## config.mk

```make
export PLATFORM = asap7
export DESIGN_NAME = spi_slave
export DESIGN_NICKNAME = d
export VERILOG_FILES = /design/src/rtl/spi_slave.sv
export SDC_FILE = /design/constraint.sdc
export NUM_CORES = 1
export LEC_CHECK = 0
export ABC_AREA = 1
export BUFFER_PORTS_ARGS = -buffer_cell BUFx2_ASAP7_75t_R
export CAP_MARGIN = 20
export CORE_UTILIZATION = 65
export CORNER = WC
export DETAILED_ROUTE_END_ITERATION = 8
export PLACE_DENSITY = 0.88
export SLEW_MARGIN = 20
export SYNTH_ARGS = -nofsm -noshare
export SYNTH_HDL_FRONTEND = slang
export SYNTH_SLANG_ARGS = --single-unit
```

## constraint.sdc

```tcl
# times in ps, capacitances in fF
create_clock -name clk -period 640 [get_ports clk]
set_clock_uncertainty 10 [all_clocks]
set_input_delay 32 -clock clk [delete_from_list [all_inputs] [get_ports clk]]
set_output_delay 32 -clock clk [all_outputs]
set_load 1 [all_outputs]
```

## src/rtl/spi_slave.sv

```systemverilog
// SPI-style frame receiver: shifts a 145-bit frame from mosi while ss is low.
// Ports: clk, rst (sync, low), ss, mosi in; usr_key/addr/loc, mode, start out.
module spi_slave (
  input  logic         clk,
  input  logic         rst,
  input  logic         ss,
  input  logic         mosi,
  output logic [127:0] usr_key,
  output logic [7:0]   usr_addr,
  output logic [7:0]   usr_loc,
  output logic         mode,
  output logic         start
);

  typedef enum logic [1:0] {
    IDLE,
    SHIFT,
    HOLD
  } state_t;

  state_t r_state;
  state_t w_next;

  logic [144:0] r_sr;
  logic [7:0]   r_cnt;
  logic [127:0] r_key;
  logic [7:0]   r_addr;
  logic [7:0]   r_loc;
  logic         r_mode;
  logic         r_start;

  logic [144:0] w_frame;
  logic         w_last;

  // Frame as it stands once the current mosi bit is included.
  assign w_frame = {r_sr[143:0], mosi};
  // Counter holds bits already taken, so 144 means this edge takes bit 145.
  assign w_last  = (r_cnt == 8'd144);

  always_ff @(posedge clk) begin
    if (!rst) r_state <= IDLE;
    else      r_state <= w_next;
  end

  always_comb begin
    w_next = r_state;
    unique case (r_state)
      IDLE:    if (!ss) w_next = SHIFT;
      SHIFT: begin
        if (ss)          w_next = IDLE;
        else if (w_last) w_next = HOLD;
      end
      HOLD:    if (ss) w_next = IDLE;
      default: w_next = IDLE;
    endcase
  end

  always_ff @(posedge clk) begin
    if (!rst) begin
      r_sr    <= '0;
      r_cnt   <= '0;
      r_key   <= '0;
      r_addr  <= '0;
      r_loc   <= '0;
      r_mode  <= 1'b0;
      r_start <= 1'b0;
    end else begin
      r_start <= 1'b0;
      unique case (r_state)
        IDLE: begin
          if (!ss) begin
            r_sr  <= {144'd0, mosi};
            r_cnt <= 8'd1;
          end else begin
            r_cnt <= '0;
          end
        end
        SHIFT: begin
          if (ss) begin
            // Abort: drop the partial frame, outputs untouched.
            r_sr  <= '0;
            r_cnt <= '0;
          end else begin
            r_sr  <= w_frame;
            r_cnt <= r_cnt + 8'd1;
            if (w_last) begin
              r_mode  <= w_frame[144];
              r_addr  <= w_frame[143:136];
              r_loc   <= w_frame[135:128];
              r_key   <= w_frame[127:0];
              r_start <= 1'b1;
            end
          end
        end
        HOLD: begin
          if (ss) r_cnt <= '0;
        end
        default: r_cnt <= '0;
      endcase
    end
  end

  assign usr_key  = r_key;
  assign usr_addr = r_addr;
  assign usr_loc  = r_loc;
  assign mode     = r_mode;
  assign start    = r_start;

endmodule

```

* Word-level counts from Yosys, hierarchy flattened
Index checks and enable logic that the tools add are counted.
** Storage, ports and cells
- Register bits :: 300
- Input port bits :: 4
- Output and inout port bits :: 146
** Operators by class
- Add/sub/neg operators :: 1
- Equal/unequal tests :: 6
- Muxes and demuxes :: 13
- Bitwise operators :: 3
- Reductions and logical operators :: 6
** Operator list (count)
- $mux W144 :: 2
- $pmux W144 S2 :: 1
- $pmux W8 S3 :: 1
- $mux W8 :: 2
- $add A8 B1 Y8 const B :: 1
- $eq A8 B8 Y1 const B :: 1
- $mux W2 :: 4
- $pmux W2 S3 :: 1
- $reduce_and A3 Y1 :: 2
- $ne A2 B2 Y1 const B :: 2
- $ne A3 B3 Y1 const B :: 1
- $not A1 Y1 :: 3
- $reduce_or A3 Y1 :: 1
- $eq A2 B1 Y1 const B :: 1
- $eq A2 B2 Y1 const B :: 1
- $logic_not A2 Y1 :: 1
- $mux W1 :: 2
- $reduce_and A2 Y1 :: 1
- $reduce_bool A2 Y1 :: 1

* Longest topological paths before layout
Gate-level depths: netlist (run 1).
- Depth in word-level cells :: 4
- Depth in mapped cells :: 9
- Gate-level depth less buffers :: 6

* Least setup slack after synthesis (run 1)
OpenSTA, ideal clock, no wires.
- Path type :: register -> register
- Start :: reg r_cnt[4]
- End :: reg r_addr[4], in the netlist usr_addr[4]
- Arrival :: 326.2 ps
- Required time :: 600.1 ps
- Path slack :: 273.9 ps
- Stages on the path, launching flop included :: 8
- Path buffers :: 1
- Period minus slack after synthesis :: 366.1 ps
- Path through :: DFFHQNx1 -> INVx2 -> NAND2x1 -> NOR2x1 -> NAND2x2 -> BUFx2 -> OAI21x1 -> AOI21x1
** On the way
- Longest elaborated chain between the ends :: 2
** RTL lines
- start, declared :: line 25 : logic [7:0] r_cnt;
- start signal, assigned :: line 85 : r_cnt <= r_cnt + 8'd1;
- $eq A8 B8 Y1 :: line 38 : assign w_last = (r_cnt == 8'd144);
- $reduce_and A3 Y1 (no source line)
- end signal, assigned :: line 88 : r_addr <= w_frame[143:136];
- end, declared :: line 27 : logic [7:0] r_addr;
No other way between the ends.
A chain may end at the register's enable or synchronous reset.

* Worst setup path in the final report (run 1)
- Start :: reg r_state[1]
- End :: reg r_cnt[3]
** On the way
- Longest elaborated chain between the ends :: 2
** RTL lines
- start, declared :: line 21 : state_t r_state;
- start signal, assigned :: line 42 : else r_state <= w_next;
- $eq A2 B2 Y1, or another cell as far along :: line 69 : unique case (r_state)
- $pmux W8 S3 / $ne A2 B2 Y1 (equally long branches)
Parallel ways exist; a longest one is shown, timed or not.

==> impl_metrics.csv, run 1 <==
group,metric,value,unit
setup_path,critical_path_arrival,714,ps
place,dp_cells,1701,
job,cap_violations,0,
place,dp_slack,63.4,ps
min_path,hold_depth,6,
clock_tree,cts_tree,"done",
yosys,postSynthCellCount,1514,
floorplan,dieHeight,20.0,um
clock_tree,clk_pin_slew,23,ps
setup_path,cp_num_buf_inv,3,
power,p_clk_share,42.1,%
global_routing,grt_pass1_vias,11900,
detailed_routing,viasPerCell,7.10,
layout,final_cell_area,228,um^2
setup_path,end_kind,"register",
clock_tree,cts_root_buffer,"BUFx4",
detailed_routing,dr.pass1.iters,4,
setup_path,cp.required,746,ps
setup_path,path_max_fanout,54,
yosys,ys_warn_count,1,
power,power.share.sequential,53.2,%
floorplan,io_pins,150,
place,port_buffers,149,
yosys,ys_seq_area_share,41.5,%
sta,fin_crit_sh,95.0,%
setup_path,path_delay_family,"buffers and inverters",
sta,maxSlewHeadroom,26.6,%
power,p_comb_share,4.8,%
sta,worstMarginPinSlew,235,ps
setup_path,cpMaxStageDelayCell,"BUFx6f",
layout,multi_input_comb_area,96.6,um^2
sta,fmax,1640,MHz
setup_path,path_cells,"INVx2, NOR2x1, NAND2x1, BUFx6f, BUFx6f, OA21x2, NOR3x1",
clock_tree,cts_max_path_buffers,3,
floorplan,die_x,20.0,um
floorplan,design.die.area,401,um^2
sta,finalMaxSlewViolations,0,
detailed_routing,m3_length,1660,um
status,status,"complete, no violations",
layout,drive_gt1_share,17.3,%
clock_tree,insertion_delay,137,ps
global_routing,overflow,0,
power,p_per_area,3620,nW/um^2
detailed_routing,drtIter0Drc,405,
global_routing,m4_usage,2.56,%
power,p_leak,2660,nW
yosys,postSynthAreaPerCell,0.139,um^2
sta,timing.hold.ws,14.4,ps
global_routing,use_m2,23.4,%
layout,diodes,0,
global_routing,grt_pass1_wl,5490,um
global_routing,busiest_layer,"M2",
place,dpl-instance-area,217,um^2
layout,n_fill_cell,1569,
layout,final_cells,1783,
global_routing,grt_usage,9.83,%
layout,area.growth.synth_to_final,8.12,%
detailed_routing,post-route-drc-count,0,
yosys,mappedNetlistArea,211,um^2
place,dpl.hpwl,2120,um
sta,setup_viol,0,
detailed_routing,wl_m4,263,um
yosys,synth_cell_types,30,
setup_path,crit_path_start_kind,"register",
clock_tree,cts_setup_buffers,0,
floorplan,initial_core_util,65.9,%
clock_tree,cts_num_sinks,300,
detailed_routing,num_vias,12700,
floorplan,placeableCoreArea,320,um^2
setup_path,critical_path.max_stage_delay,112,ps
setup_path,crit_type,"register to register",
power,vdd_drop_max,0.00150,V
detailed_routing,wl_per_cell,1.84,um
global_routing,grt_max_degree,87,
yosys,synth-seq-cells,300,
clock_tree,cts_buffers,38,
yosys,synth_fp_nets,1518,
sta,hold_violations,0,
layout,nNetsFinal,1630,
sta,post-route-worst-setup-slack,32.0,ps
setup_path,crit_top_cell,"BUFx6f",
detailed_routing,wirelength_m2,1270,um
power,switchingPower,0.182,mW
detailed_routing,ant_nets,0,
sta,finalSetupTns,0,ps
global_routing,m3_usage,19.8,%
detailed_routing,routed_wl,3280,um
sta,rsz0062_at_grt,"no",
sta,finalCriticalPeriod,608,ps
floorplan,num_rows,66,
setup_path,reg2reg_depth,7,
clock_tree,ctsHoldBuffers,13,
setup_path,crit_cells,7,
min_path,hp-class,"primary input to register",
clock_tree,cts_resized,0,
clock_tree,cts_max_level,2,
power,switching_share,22.0,%
power,internal-power,0.641,mW
layout,register_area,87.5,um^2
place,place.gp.congestion,0.534,
## per-layer routing
layer  vias up  part of all wire (%)
M5           0                   2.7
M3         535                    51
M2        6896                    39
M4         119                   8.0
M1        5110                     -
M7           -                     0
M6           0                     0
## tightest hold or removal path: stages
cell,delay [ps]
BUFx2,24
BUFx2,27
BUFx2,28
BUFx2,32
NAND3x1,23
AOI21x1,15
## layout by cell type (no fill, tap or decap), drive strengths merged, types with 2 or more instances in the layout
cell,synthesis,routed
AND2,6,6
AND3,3,3
AO21,2,2
AOI21,151,151
AOI22,142,142
BUF,129,265
DFFHQN,300,300
INV,304,304
NAND2,14,14
NAND3,147,147
NOR2,155,155
NOR3,2,2
OA21,3,3
OAI21,150,150
## through the flow
step                util, %  total power [mW]
global route           71.2             0.845
finish                 71.2             0.826
CTS                    70.7             0.828
floorplan                 -             0.493
global placement       67.6             0.492
detailed placement     67.6             0.492
## cells by family (layout without fill, tap and decap cells)
logic type / count (synthesis) / count (layout) / synth area share (%)
compound gates: 452 / 452 / 26.9
buf+inv: 433 / 570 / 12.8
simple gates: 329 / 329 / 18.8
flops: 300 / 300 / 41.5
## area by class of cell
class,count,area share (%)
multi-input combinational,781,42.4
sequential,300,38.3
timing repair buffer,201,7.61
inverter,304,6.06
clock buffer,64,3.91
tap,132,1.69
clock inverter,1,0.0447
## synthesized netlist by cell type
| library cell | instances | area [um^2] |
|---|---|---|
| INVx6 | 1 | 0.117 |
| BUFx5 | 1 | 0.117 |
| AO32x1 | 1 | 0.117 |
| BUFx2 | 63 | 4.59 |
| BUFx6f | 26 | 3.79 |
| DFFHQNx1 | 300 | 87.5 |
| AO21x1 | 2 | 0.175 |
| BUFx3 | 22 | 1.92 |
| OAI21x1 | 150 | 17.5 |
| AND2x2 | 6 | 0.525 |
| AND3x1 | 3 | 0.262 |
| AOI21x1 | 151 | 17.6 |
| NAND3x1 | 147 | 23.6 |
| BUFx8 | 1 | 0.175 |
| AO22x2 | 1 | 0.146 |
| NAND2x1 | 13 | 1.14 |
| OA21x2 | 3 | 0.306 |
| NAND2x2 | 1 | 0.146 |
| NOR2x2 | 1 | 0.146 |
| BUFx4f | 9 | 1.05 |
| AOI22x1 | 142 | 20.7 |
| INVx2 | 5 | 0.292 |
| OR3x1 | 1 | 0.0875 |
| OA211x2 | 1 | 0.117 |
| AOI211x1 | 1 | 0.175 |
| INVx1 | 298 | 13.0 |
| OR4x1 | 1 | 0.102 |
| BUFx12f | 7 | 1.84 |
| NOR2x1 | 154 | 13.5 |
| NOR3x1 | 2 | 0.321 |
## sequential cells by signal (all words and copies together), names as in the netlist
name / count
r_sr: 144
start: 1
mode: 1
usr_key: 128
usr_loc: 8
usr_addr: 8
r_state: 2
r_cnt: 8
## final timing paths
check | startpoint | end | slack, ps
worst max-delay path | r_state[1]$_SDFFE_PN0P_ | r_cnt[3]$_SDFFE_PN0P_ | 32
worst min register to register | usr_key[68]$_SDFFE_PN0P_ | usr_key[68]$_SDFFE_PN0P_ | 82
worst min-delay path | mosi | usr_key[0]$_SDFFE_PN0P_ | 14
worst max register to register | r_state[1]$_SDFFE_PN0P_ | r_cnt[3]$_SDFFE_PN0P_ | 32
## power by group through the flow
stage / clock, mW / sequential (mW) / combinational, mW
after floorplan: 0 / 0.454 / 0.0391
after global placement: 0 / 0.454 / 0.0384
after detailed placement: 0 / 0.454 / 0.0385
after CTS: 0.350 / 0.439 / 0.0395
after global routing: 0.365 / 0.439 / 0.0410
final: 0.348 / 0.439 / 0.0393
No activity file was read; power rests on OpenSTA's default activity.
==> run 2, diff against run 1 <==
--- a/config.mk
+++ b/config.mk
@@ -11,8 +11,7 @@
 export CORE_UTILIZATION = 65
 export CORNER = WC
 export DETAILED_ROUTE_END_ITERATION = 8
-export PLACE_DENSITY = 0.88
-export SLEW_MARGIN = 20
+export PLACE_DENSITY = 0.94
 export SYNTH_ARGS = -nofsm -noshare
 export SYNTH_HDL_FRONTEND = slang
 export SYNTH_SLANG_ARGS = --single-unit
==> run 2 against run 1 <==
  * Design area decreased by 0.45%
  * Die area unchanged
  * Count of clock-buffer cells in the layout decreased by 8
  * Clock power decreased by 2%
  * Global-route usage increased by 0.38 points
  * Combinational power about the same
  * Critical path depth unchanged
  * Setup slack improved by 50 ps
  * Via count increased by 1.9%
  * Critical endpoint is now usr_key[109]$_SDFFE_PN0P_
  * Largest cell class unchanged
==> impl_metrics.csv, run 2 (synthesis gave the netlist of run 1 again) <==
group,metric,value,unit
status,status,"complete, no violations",
layout,register_area,87.5,um^2
layout,multi_input_comb_area,96.6,um^2
min_path,hp-start,"mosi",
min_path,hold_path_end,"usr_key[0]$_SDFFE_PN0P_",
detailed_routing,num_vias,12900,
setup_path,crit_type,"register to register",
place,place.gp.congestion,0.531,
sta,finalMaxSlewViolations,0,
power,p_leak,2640,nW
setup_path,path_max_fanout,79,
floorplan,num_rows,66,
sta,worstMarginPinSlew,263,ps
setup_path,path_delay_family,"buffers and inverters",
global_routing,overflow,0,
job,cap_violations,0,
place,dp_cells,1710,
clock_tree,cts_max_level,2,
detailed_routing,routed_wl,3390,um
power,p_per_area,3610,nW/um^2
setup_path,rrSetupSlack,82,ps
sta,finalCriticalPeriod,558,ps
floorplan,initial_core_util,65.9,%
setup_path,crit_path_start_kind,"register",
min_path,hold_depth,6,
setup_path,reg2reg_depth,7,
place,dpl-instance-area,218,um^2
setup_path,cp.required,749,ps
setup_path,r2r-end,"usr_key[109]$_SDFFE_PN0P_",
floorplan,placeableCoreArea,320,um^2
layout,nNetsFinal,1634,
layout,top_register,"r_sr",
floorplan,io_pins,150,
setup_path,end_kind,"register",
place,port_buffers,149,
global_routing,grt_pass1_wl,5640,um
setup_path,path_cells,"INVx2, NOR2x1, NAND2x1, CKINVDCx16, BUFx5, NAND3x1, AOI21x1",
layout,drive_gt1_share,17.2,%
sta,maxSlewHeadroom,17.7,%
sta,setup_viol,0,
detailed_routing,post-route-drc-count,0,
global_routing,grt_max_degree,80,
place,dpl.hpwl,2240,um
clock_tree,cts_tree,"done",
layout,largest_reg_flops,144,
layout,layout_common_cells,"DFFHQNx1, INVx1, BUFx2, NOR2x1, AOI21x1",
layout,layout_commonest_cell,"DFFHQNx1",
setup_path,cpMaxStageDelayCell,"BUFx5",
floorplan,die_x,20.0,um
floorplan,design.die.area,401,um^2
sta,rsz0062_at_grt,"no",
global_routing,grt_pass1_vias,12100,
setup_path,critical_path.max_stage_delay,107,ps
sta,hold_violations,0,
clock_tree,cts_buffers,37,
clock_tree,insertion_delay,137,ps
sta,fmax,1790,MHz
layout,final_cells,1781,
sta,finalSetupTns,0,ps
detailed_routing,ant_nets,0,
power,vdd_drop_max,0.00134,V
floorplan,dieHeight,20.0,um
clock_tree,clk_pin_slew,23,ps
layout,final_cell_area,227,um^2
setup_path,critical_path_arrival,666,ps
detailed_routing,wl_per_cell,1.90,um
setup_path,cp_num_buf_inv,3,
clock_tree,cts_max_path_buffers,3,
setup_path,timing.rr.start,"r_state[1]$_SDFFE_PN0P_",
detailed_routing,drtIter0Drc,399,
detailed_routing,viasPerCell,7.25,
min_path,hp-class,"primary input to register",
layout,n_fill_cell,1414,
clock_tree,cts_num_sinks,300,
layout,area.growth.synth_to_final,7.63,%
detailed_routing,dr.pass1.iters,4,
layout,diodes,0,
clock_tree,cts_root_buffer,"BUFx4",
sta,fin_crit_sh,87.1,%
clock_tree,cts_setup_buffers,0,
global_routing,grt_usage,10.2,%
## run 2: changes by cell type in the layout (fill, tap and decap cells not counted)
cell | before | now
BUFx10 | 1 | 2
BUFx6f | 14 | 16
BUFx2 | 182 | 181
BUFx8 | 36 | 34
BUFx24 | 2 | 1
BUFx16f | 2 | 0
INVx3 | 0 | 1
INVx6 | 1 | 2
BUFx3 | 8 | 12
INVx5 | 1 | 0
BUFx4f | 7 | 3
## run 2: area by class of cell
class                   count  area share [%]
well taps                 132            1.69
clock buffers              56            3.72
inverters                 304            6.09
multi-input cells         781            42.5
flip-flops and latches    300            38.5
repair buffers            206            7.36
clock inverters             2          0.0834
## run 2: how the worst max path moves through the flow
stage / start / end / slack [ps] / depth (start not counted)
final: r_state[1]$_SDFFE_PN0P_ / usr_key[109]$_SDFFE_PN0P_ / 82 / 7
after global routing: r_state[1]$_SDFFE_PN0P_ / usr_key[113]$_SDFFE_PN0P_ / 83 / 7
after CTS: r_state[1]$_SDFFE_PN0P_ / usr_key[113]$_SDFFE_PN0P_ / 122 / 7
after detailed placement: r_state[1]$_SDFFE_PN0P_ / r_state[1]$_SDFFE_PN0P_ / 128 / 6
after global placement: r_state[1]$_SDFFE_PN0P_ / r_state[1]$_SDFFE_PN0P_ / 129 / 6
after floorplan: r_cnt[4]$_SDFFE_PN0P_ / usr_addr[4]$_SDFFE_PN0P_ / 274 / 7
## run 2: where the power goes
part	internal, mW	switching [mW]
logic	0.00574	0.0320
registers	0.438	0.000291
clock network	0.194	0.147
total	0.638	0.180
## run 2: worst min-delay path, delay by kind of cell
family	cells	cell delay (ps)
simple gates	1	23
buf+inv	4	107
compound gates	1	15
## run 2: what timing repair did
action	4_1_cts	5_1_grt
hold buffers	13	0
resized for setup	0	0
endpoints found under the hold margin	11	0
## run 2: metrics by stage
step | total power [mW] | setup slack (ps) | hold WS [ps] | util, %
after floorplan | 0.493 | 274 | 39.2 | -
after CTS | 0.822 | 122 | 7.27 | 70.9
after detailed placement | 0.492 | 128 | 70.7 | 67.9
final | 0.820 | 82.3 | 11.0 | 70.9
after global routing | 0.838 | 83.5 | 5.05 | 70.9
after global placement | 0.492 | 129 | 72.4 | 67.9
## run 2: routing by layer
layer  GRT usage (%)  wire length (um)
M4              2.67               296
M6                 0                 0
M5              2.09                90
M2              23.5              1260
M3              21.3              1740
M7                 0                 0
==> run 3, diff against run 2 <==
--- a/config.mk
+++ b/config.mk
@@ -10,6 +10,7 @@
 export CAP_MARGIN = 20
 export CORE_UTILIZATION = 65
 export CORNER = WC
+export CTS_BUF_LIST = BUFx2_ASAP7_75t_R
 export DETAILED_ROUTE_END_ITERATION = 8
 export PLACE_DENSITY = 0.94
 export SYNTH_ARGS = -nofsm -noshare
==> run 3 against run 2 <==
  * First-iteration DRC count fell by 13%
  * Flip-flop and latch count is the same
  * Global-route usage decreased by 0.11 points
  * Fmax down 1.4%
  * Sequential power is essentially flat
  * Design area down 1.4%
  * Sequential share of layout area increased by 0.54 points
  * Worst hold slack better by 6.0 ps
  * Routed wire length fell by 1.3%
  * Core utilization shrank 0.98 points
  * Setup slack got worse by 7.9 ps
  * Non-clock buffer count grew 4
  * Critical path type unchanged
==> impl_metrics.csv, run 3 (synthesis gave the netlist of run 1 again) <==
group,metric,value,unit
status,status,"complete, no violations",
power,p_leak,2550,nW
layout,diodes,0,
global_routing,grt_pass1_vias,12200,
detailed_routing,dr.pass1.iters,5,
sta,hold_violations,0,
clock_tree,cts_max_level,2,
global_routing,overflow,0,
sta,setup_viol,0,
place,dpl.hpwl,2240,um
detailed_routing,viasPerCell,7.15,
clock_tree,cts_max_path_buffers,3,
place,dp_slack,128,ps
power,p_comb_share,5.7,%
layout,area.growth.synth_to_final,6.14,%
detailed_routing,wl_per_cell,1.86,um
sta,rsz0062_at_grt,"no",
setup_path,crit_path_start_kind,"register",
setup_path,r2r-end,"usr_key[113]$_SDFFE_PN0P_",
sta,maxSlewHeadroom,22.4,%
clock_tree,insertion_delay,149,ps
setup_path,critical_path_arrival,687,ps
floorplan,dieHeight,20.0,um
clock_tree,cts_buffers,51,
layout,layout_commonest_cell,"DFFHQNx1",
setup_path,reg2reg_depth,7,
power,power.share.sequential,62.1,%
detailed_routing,num_vias,12900,
sta,fin_crit_sh,88.4,%
global_routing,grt_max_degree,80,
layout,largest_reg_flops,144,
detailed_routing,post-route-drc-count,0,
layout,drive_gt1_share,18.1,%
layout,nNetsFinal,1652,
layout,top_register,"r_sr",
floorplan,io_pins,150,
floorplan,initial_core_util,65.9,%
floorplan,design.die.area,401,um^2
clock_tree,cts_root_buffer,"BUFx2",
setup_path,rrSetupSlack,74,ps
global_routing,grt_pass1_wl,5580,um
place,place.gp.congestion,0.531,
detailed_routing,wl_m4,308,um
detailed_routing,routed_wl,3350,um
power,switching_share,24.9,%
job,cap_violations,0,
setup_path,critical_path.max_stage_delay,110,ps
global_routing,grt_usage,10.1,%
place,dp_cells,1710,
floorplan,placeableCoreArea,320,um^2
setup_path,cp.required,761,ps
setup_path,crit_type,"register to register",
power,internal-power,0.524,mW
detailed_routing,drtIter0Drc,347,
sta,finalSetupTns,0,ps
setup_path,path_max_fanout,79,
detailed_routing,wirelength_m2,1230,um
sta,finalMaxSlewViolations,0,
clock_tree,cts_resized,0,
power,fin_total_pwr,0.702,mW
power,p_per_area,3130,nW/um^2
setup_path,crit_path_start,"r_state[1]$_SDFFE_PN0P_",
sta,timing.hold.ws,17.0,ps
clock_tree,cts_num_sinks,300,
min_path,hp-class,"primary input to register",
layout,final_cell_area,224,um^2
clock_tree,cts_tree,"done",
setup_path,timing.rr.start,"r_state[1]$_SDFFE_PN0P_",
sta,worstMarginPinSlew,248,ps
layout,post-route-util,69.9,%
place,dpl-instance-area,218,um^2
floorplan,die_x,20.0,um
sta,finalCriticalPeriod,566,ps
sta,post-route-worst-setup-slack,74.5,ps
power,switchingPower,0.175,mW
power,p_clk_share,32.3,%
layout,final_cells,1799,
layout,layout_common_cells,"DFFHQNx1, INVx1, BUFx2, NOR2x1, AOI21x1",
sta,fmax,1770,MHz
detailed_routing,ant_nets,0,
setup_path,end_kind,"register",
power,vdd_drop_max,0.00115,V
clock_tree,clk_pin_slew,40,ps
setup_path,path_cells,"INVx2, NOR2x1, NAND2x1, CKINVDCx16, BUFx5, NAND3x1, AOI21x1",
setup_path,cp-endpoint,"usr_key[113]$_SDFFE_PN0P_",
setup_path,cpMaxStageDelayCell,"BUFx5",
detailed_routing,m3_length,1700,um
place,port_buffers,149,
floorplan,num_rows,66,
==> run 3: cell count changes in the layout (fill, tap and decap cells not counted) <==
cell	change
BUFx10	-2
BUFx2	+62
BUFx24	-1
BUFx4	-5
BUFx4f	-3
BUFx8	-34
INVx2	+3
INVx3	-1
INVx6	-1
==> run 3: layout make-up <==
type	count	area, um^2
clock buffers	69	5.03
well taps	132	3.85
repair buffers	210	17.0
inverters	304	13.8
fillers	1448	96.4
flip-flops and latches	300	87.5
multi-input cells	781	96.6
clock inverters	3	0.175
==> run 3: metal layers <==
metal | global-route usage, % | vias up | part of all wire (%)
M6 | 0 | 0 | 0
M7 | 0 | - | 0
M5 | 2.33 | 0 | 3.1
M3 | 20.9 | 624 | 51
M1 | - | 5148 | -
M4 | 2.80 | 144 | 9.2
M2 | 23.1 | 6939 | 37
==> run 3: timing repair <==
item / in CTS / in global routing
hold endpoints to repair: 11 / 0
hold buffers: 17 / 0
setup buffers: 0 / 0
==> run 3: power groups by stage <==
stage               logic (mW)  registers (mW)  clock network, mW
finish                  0.0397           0.436              0.226
global route            0.0411           0.435              0.245
CTS                     0.0396           0.436              0.229
detailed placement      0.0385           0.454                  0
global placement        0.0383           0.454                  0
floorplan               0.0391           0.454                  0
==> run 3: how the worst min path moves through the flow <==
stage,start,to,slack (ps),cells after the start
finish,rst,r_cnt[0]$_SDFFE_PN0P_,17,5
global route,rst,r_cnt[0]$_SDFFE_PN0P_,1,5
CTS,rst,r_cnt[0]$_SDFFE_PN0P_,10,5
detailed placement,mosi,r_sr[0]$_SDFFE_PN0P_,71,2
global placement,mosi,r_sr[0]$_SDFFE_PN0P_,72,2
floorplan,mosi,usr_key[0]$_SDFFE_PN0P_,39,2
==> run 3: worst max-delay path, delay by kind of cell (launching register included) <==
kind	cells	cell delay, ps
flip-flops	1	99
buffers and inverters	3	201
AND/OR/NAND/NOR	3	168
AO/OA/AOI/OAI	1	20
